<file path="src/rtl/busca_aproximacao.sv">
// busca_aproximacao: successive-approximation search engine.
// Drives a trial value onto the comparator's b input and refines it MSB-first
// from the M (target > guess) and I (target == guess) flags until the hidden
// target is resolved. Exact equality ends the search early.
module busca_aproximacao #(
    parameter int WIDTH = 8,
    parameter int SW    = 4
) (
    input  logic             clk,
    input  logic             rst,
    input  logic             start,
    input  logic             M,
    input  logic             I,
    output logic [WIDTH-1:0] guess,
    output logic [WIDTH-1:0] result,
    output logic [SW-1:0]    steps,
    output logic             busy,
    output logic             done
);

    localparam int IW = $clog2(WIDTH);
    localparam logic [IW-1:0]    IDX_TOP    = IW'(WIDTH - 1);
    localparam logic [WIDTH-1:0] GUESS_INIT = {1'b1, {(WIDTH-1){1'b0}}};

    typedef enum logic [1:0] {
        IDLE = 2'd0,
        TEST = 2'd1,
        DONE = 2'd2
    } state_t;

    state_t            state;
    state_t            state_next;
    logic [IW-1:0]     idx;
    logic [WIDTH-1:0]  trial;
    logic              busy_next;
    logic              done_next;

    // State register.
    always_ff @(posedge clk or posedge rst) begin
        if (rst) begin
            state <= IDLE;
        end else begin
            state <= state_next;
        end
    end

    // Next-state logic: equality or the last bit ends the search.
    always_comb begin
        state_next = state;
        case (state)
            IDLE:    if (start) state_next = TEST;
            TEST:    if (I || (idx == '0)) state_next = DONE;
            DONE:    state_next = IDLE;
            default: state_next = IDLE;
        endcase
    end

    // Output decode on the next state so busy/done come straight from flops.
    always_comb begin
        busy_next = (state_next == TEST);
        done_next = (state_next == DONE);
    end

    // Refined guess: current bit follows M, next lower bit becomes the new trial bit.
    always_comb begin
        trial      = guess;
        trial[idx] = M;
        if (idx != '0) begin
            trial[idx - IW'(1)] = 1'b1;
        end
    end

    // Datapath registers: trial value, bit index, step count and result.
    always_ff @(posedge clk or posedge rst) begin
        if (rst) begin
            guess  <= '0;
            result <= '0;
            steps  <= '0;
            idx    <= IDX_TOP;
            busy   <= 1'b0;
            done   <= 1'b0;
        end else begin
            busy <= busy_next;
            done <= done_next;
            case (state)
                IDLE: begin
                    if (start) begin
                        guess <= GUESS_INIT;
                        idx   <= IDX_TOP;
                        steps <= '0;
                    end
                end
                TEST: begin
                    steps <= steps + SW'(1);
                    if (I) begin
                        // Equality wins even if M is (illegally) also set.
                        result <= guess;
                        guess  <= '0;
                    end else if (idx == '0) begin
                        // Last bit: trial already carries bit0 = M.
                        result <= trial;
                        guess  <= '0;
                    end else begin
                        guess <= trial;
                        idx   <= idx - IW'(1);
                    end
                end
                DONE: begin
                    guess <= '0;
                    idx   <= IDX_TOP;
                end
                default: begin
                    guess <= '0;
                end
            endcase
        end
    end

endmodule

</file>
<file path="config.mk">
export PLATFORM = asap7
export DESIGN_NAME = busca_aproximacao
export DESIGN_NICKNAME = d
export VERILOG_FILES = /design/src/rtl/busca_aproximacao.sv
export SDC_FILE = /design/constraint.sdc
export NUM_CORES = 1
export LEC_CHECK = 0
export BUFFER_PORTS_ARGS = -buffer_cell BUFx2_ASAP7_75t_R
export CAP_MARGIN = 20
export CORE_ASPECT_RATIO = 1.5
export CORE_UTILIZATION = 32
export CORNER = BC
export CTS_BUF_LIST = BUFx8_ASAP7_75t_R BUFx16f_ASAP7_75t_R
export DETAILED_ROUTE_END_ITERATION = 10
export GPL_TIMING_DRIVEN = 1
export PLACE_DENSITY = 0.6
export RECOVER_POWER = 50
export SYNTH_ARGS = -nofsm -noshare
export SYNTH_HDL_FRONTEND = slang
export SYNTH_SLANG_ARGS = --single-unit
</file>
<file path="constraint.sdc">
# times in ps, capacitances in fF
create_clock -name clk -period 400 [get_ports clk]
set_input_delay 40 -clock clk [delete_from_list [all_inputs] [get_ports clk]]
set_output_delay 40 -clock clk [all_outputs]
set_load 2 [all_outputs]
</file>
### After elaboration in Yosys (flattened, before gate mapping)

Cells that the tools add are included.

* add/subtract/negate cells: 2
* order comparisons: 4
* eq/ne operators: 7
* muxes and demuxes: 21
* bitwise logic cells: 1
* reductions and logical operators: 12

Operators with widths (count)
* $mux 8: 6
* $pmux 8 s2: 1
* $mux 3: 3
* $pmux 3 s3: 1
* $bwmux 8: 1
* $lt 3x4->1 const B: 2
* $or 8x8->8: 1
* $pmux 4 s2: 1
* $demux 1 s3: 2
* $ge 3x1->1 const B: 2
* $ne 2x2->1 const B: 3
* $reduce_bool 3->1: 2
* $add 4x1->4 const B: 1
* $eq 2x1->1 const B: 2
* $eq 2x2->1 const B: 2
* $mux 2: 2
* $mux 4: 1
* $pmux 2 s2: 1
* $reduce_and 2->1: 2
* $reduce_and 4->1: 1
* $reduce_bool 2->1: 2
* $logic_not 3->1: 1
* $sub 3x1->3 const B: 1
* $logic_and 1x1->1: 2
* 3 further kinds: 4

* register bits after elaboration: 27
* input port bits: 5
* output and inout bits: 22

### Longest topological paths before layout

* depth in word-level cells: 10
* gate-level depth with buffers: 6
* depth with buffers taken out: 5

### Least setup slack after synthesis

OpenSTA, ideal clock, no wires.

* path kind: reg-to-reg
* from: register idx[1]
* to: register idx[1]
* setup time: 14.8 ps
* data arrival time: 152.1 ps
* setup slack: 233.0 ps
* cell stages (with the launch flop): 7
* clock period less this slack: 167.0 ps
* cell sequence: DFFASRHQNx1 > BUFx6f > AO31x2 > OR3x1 > BUFx3 > OA211x2 > NOR2x1

* cells in the longest elaborated chain, start to end: 4
* elaborated cells between the ends (all ways): 7
* classes of those cells: 1 x add/sub; 1 x eq/ne; 3 x mux; 2 x reduce/logical

Ends and longest elaborated chain
* from (decl): RTL line 33 `logic [IW-1:0] idx;`
* from (signal assigned): RTL line 105 `idx <= idx - IW'(1);`
* $sub 3x1->3: RTL line 105
* $mux 3: RTL line 99 `end else if (idx == '0) begin`
* $mux 3: RTL line 95 `if (I) begin`
* $pmux 3 s3: RTL line 85 `case (state)`

Several ways; a longest one is shown, not always the timed one. The select of a mux whose other input is x is not followed.
A chain may end at the register's enable or synchronous reset.

### Worst setup path after layout

Same ends and word-level chain as after synthesis.

==> flow_summary_export.csv <==
group,metric,value,unit
yosys,synth_cell_type_count,33,
clock_tree,worst_skew_pair.late_latency,35,ps
timing,timing.final.setup_violations,0,
timing,hold_violations,0,
clock_tree,cts_made_buffers,3,
clock_tree,cts_max_level,1,
timing,finalCritPeriodShare,54.6,%
timing,worst_clock_skew,1.39,ps
critical_path,origin_of_the_worst_setup_path,"idx[1]",
cells_and_area,insertedDiodeCount,0,
cells_and_area,layout-drive-gt1-share,24.1,%
timing,finalMaxSlewViolations,0,
critical_path,worst_setup_path_endpoint,"idx[1]",
placement,gp_congestion,0.488,
critical_path,crit_start_category,"flop",
critical_path,critical_path_class,"flop to flop",
detailed_routing,m4_wire_length,17,um
power,p_int,0.214,mW
yosys,ys_top_cells_by_area,"DFFASRHQNx1_ASAP7_75t_R (44%), AO21x1_ASAP7_75t_R (6.2%), INVx1_ASAP7_75t_R (6.0%), AND3x1_ASAP7_75t_R (4.5%), NAND2x1_ASAP7_75t_R (4.5%)",
clock_tree,clock-sinks,25,
critical_path,end_kind,"flop",
grt,grt_max_degree,26,
yosys,top_count_cell_post_synth,"INVx1_ASAP7_75t_R",
timing,grt_setup_unrepaired,"false",
cells_and_area,nets,209,
timing,clock.fmax,4580,MHz
timing,timing.max_slew.rel_slack,47.0,%
clock_tree,clock_tree_root_buffer_cell,"BUFx8_ASAP7_75t_R",
yosys,synth_cells,157,
yosys,syn-mean-instance-area,0.136,um2
timing,post-route-min-period,218,ps
clock_tree,clockBufferDepth,2,
yosys,post-synth-top-area-cell,"DFFASRHQNx1_ASAP7_75t_R",
grt,first_pass_grt_wire_length,706,um
worst_hold_path,min-delay-path-class,"input pin to flop",
critical_path,cp_cell_instances,"AO31x2 > OR3x1 > OA211x2 > NOR2x1",
detailed_routing,wirelength_m2,154,um
power,total_switching_power,0.151,mW
grt,grt_usage,5.25,%
yosys,ys_top_cells_by_count,"INVx1_ASAP7_75t_R (29), DFFASRHQNx1_ASAP7_75t_R (25), AO21x1_ASAP7_75t_R (15), AND3x1_ASAP7_75t_R (11), NAND2x1_ASAP7_75t_R (11)",
clock_tree,path_clk_slew,13,ps
power,power_per_cell_area,14000,nW/um2
floorplanning,die_h,12.0,um
placement,detailedPlacementHpwl,322,um
yosys,yosysWarnings,1,
yosys,ffs_w_async_s_r_synth,100,%
floorplanning,initial_core_util,33.3,%
critical_path,regToRegStartpoint,"idx[1]",
power,cellLeakagePower,12.3,nW
detailed_routing,detailed_routing_iteration_count_for_the_pre_antenna_repair_pass,2,
grt,vias_in_the_first_global_route,1485,
power,vdd_ir_drop_max,0.00289,V
power,power_switching_share,41.3,%
floorplanning,io_pins,27,
critical_path,worstPathMaxFanout,16,
critical_path,critical-path-slowest-cell,"DFFASRHQNx1_ASAP7_75t_R",
cells_and_area,areaGrowthSynthToFinish,22.6,%
detailed_routing,m3_wirelength,233,um
job,maxCapViolCount,0,
grt,gr-total-overflow,0,
yosys,post_synth_design_cell_area,21.3,um2
power,p_clk_share,17.6,%
yosys,main_flop_type_after_synthesis,"DFFASRHQNx1_ASAP7_75t_R",
detailed_routing,routed_via_density,5.64,
critical_path,timing.rr.end,"idx[1]",
critical_path,slowest_delay,78,ps
clock_tree,cts_tree,"built",
detailed_routing,detail_route.drc_violations,0,
floorplanning,row_count,36,
cells_and_area,post-route-util,40.8,%
clock_tree,cts_resized,0,
timing,setup-tns-final,0,ps
detailed_routing,routedWlPerCell,1.54,um
detailed_routing,dr_total_vias,1552,
detailed_routing,drt_iter0_markers,37,
floorplanning,fp.dieArea,104,um2
yosys,synth_top_cell_area_share,44.5,%
detailed_routing,antenna_violating_nets_post_route,0,
placement,place.port_buffers,26,
power,power.sequential.fraction,38.6,%
floorplanning,core_area,64.0,um2
power,pwr-share-comb,43.8,%
critical_path,worstPathRequired,423,ps
yosys,ys_ff_latch,25,
clock_tree,cts_hold_buffers,0,
run_status,status,"finished, final reports clean",
yosys,synth-seq-area-share,44.5,%
timing,tightest_slew,170,ps
critical_path,ff2ff_path_depth,4,
floorplanning,dieWidth,8.66,um
critical_path,timing.reg2reg.setup_slack,182,ps
clock_tree,post-cts-setup-buffer-count,0,
detailed_routing,totalWireLength,424,um
critical_path,cp_data_arrival_time,241,ps
==> cell usage in the layout, fill, tap and decap left out, types with 2 or more instances in the layout <==
cell	n
NAND2x1_ASAP7_75t_R	11
OR2x2_ASAP7_75t_R	3
OR3x1_ASAP7_75t_R	5
TIEHIx1_ASAP7_75t_R	25
AND4x1_ASAP7_75t_R	3
AO32x1_ASAP7_75t_R	4
OA21x2_ASAP7_75t_R	6
AND3x1_ASAP7_75t_R	11
DFFASRHQNx1_ASAP7_75t_R	25
OR4x1_ASAP7_75t_R	5
AOI21x1_ASAP7_75t_R	2
OA211x2_ASAP7_75t_R	3
AO21x1_ASAP7_75t_R	15
AO21x2_ASAP7_75t_R	2
AO22x1_ASAP7_75t_R	2
INVx1_ASAP7_75t_R	31
OAI21x1_ASAP7_75t_R	7
BUFx8_ASAP7_75t_R	3
OAI22x1_ASAP7_75t_R	3
BUFx2_ASAP7_75t_R	26
OR5x1_ASAP7_75t_R	2
==> how the worst min path moves through the flow <==
stage                         from       end  slack [ps]  cells after the start
after floorplan           guess[1]  guess[1]          39                      1
after global placement    guess[1]  guess[1]          41                      1
after detailed placement  guess[1]  guess[1]          41                      1
after CTS                    start  state[0]          25                      3
after global routing         start  state[0]          27                      3
final                        start  state[0]          25                      3
==> layer usage <==
layer	part of all wire (%)	global-route usage, %	up-vias
M7	0	0	-
M6	0	0	0
M5	4.5	2.40	0
M4	4.0	0.937	24
M3	55	11.3	61
M2	36	10.8	865
M1	-	-	602
==> flip-flops by register name, indices dropped and copies added (netlist names) <==
register,cells
idx,3
steps,4
done,1
state,1
guess,8
result,8
==> critical path: cells and delay by family (launching register included) <==
| family | cells | cell delay (ps) |
|---|---|---|
| flops | 1 | 78 |
| compound gates | 2 | 70 |
| simple gates | 2 | 55 |
==> kinds of logic (layout without fill, tap and decap cells) <==
logic type / after synthesis / in the layout / synth area share, %
AO/OA/AOI/OAI: 45 / 45 / 23.1
buffers and inverters: 40 / 62 / 10.9
flip-flops: 25 / 25 / 44.5
other: 1 / 25 / 0.205
AND/OR/NAND/NOR: 46 / 46 / 21.3
==> area by class of cell <==
type	instances	area, um2
fill	365	37.9
sequential	25	9.48
multi-input combinational	91	9.46
tap	72	2.10
timing repair buffer	26	1.90
inverter	32	1.53
tie	25	1.09
clock buffer	3	0.525
clock inverter	1	0.0437
==> stage by stage <==
step                hold WS, ps  setup WS (ps)  power [mW]  instance area, um2  instances
global route               27.1            177       0.380                26.1        275
floorplan                  38.8            233       0.275                22.4        181
global placement           40.6            186       0.303                25.6        271
CTS                        25.1            183       0.368                26.1        275
finish                     25.4            182       0.365                26.1        275
detailed placement         40.8            184       0.304                25.6        271
==> power by group through the flow <==
stage                     Combinational (mW)  Sequential (mW)  Clock (mW)
after global placement                 0.160            0.142           0
after floorplan                        0.148            0.127           0
final                                  0.160            0.141      0.0644
after CTS                              0.162            0.141      0.0655
after global routing                   0.169            0.143      0.0679
after detailed placement               0.161            0.143           0
Note: power is estimated with default switching activity, not from simulation.
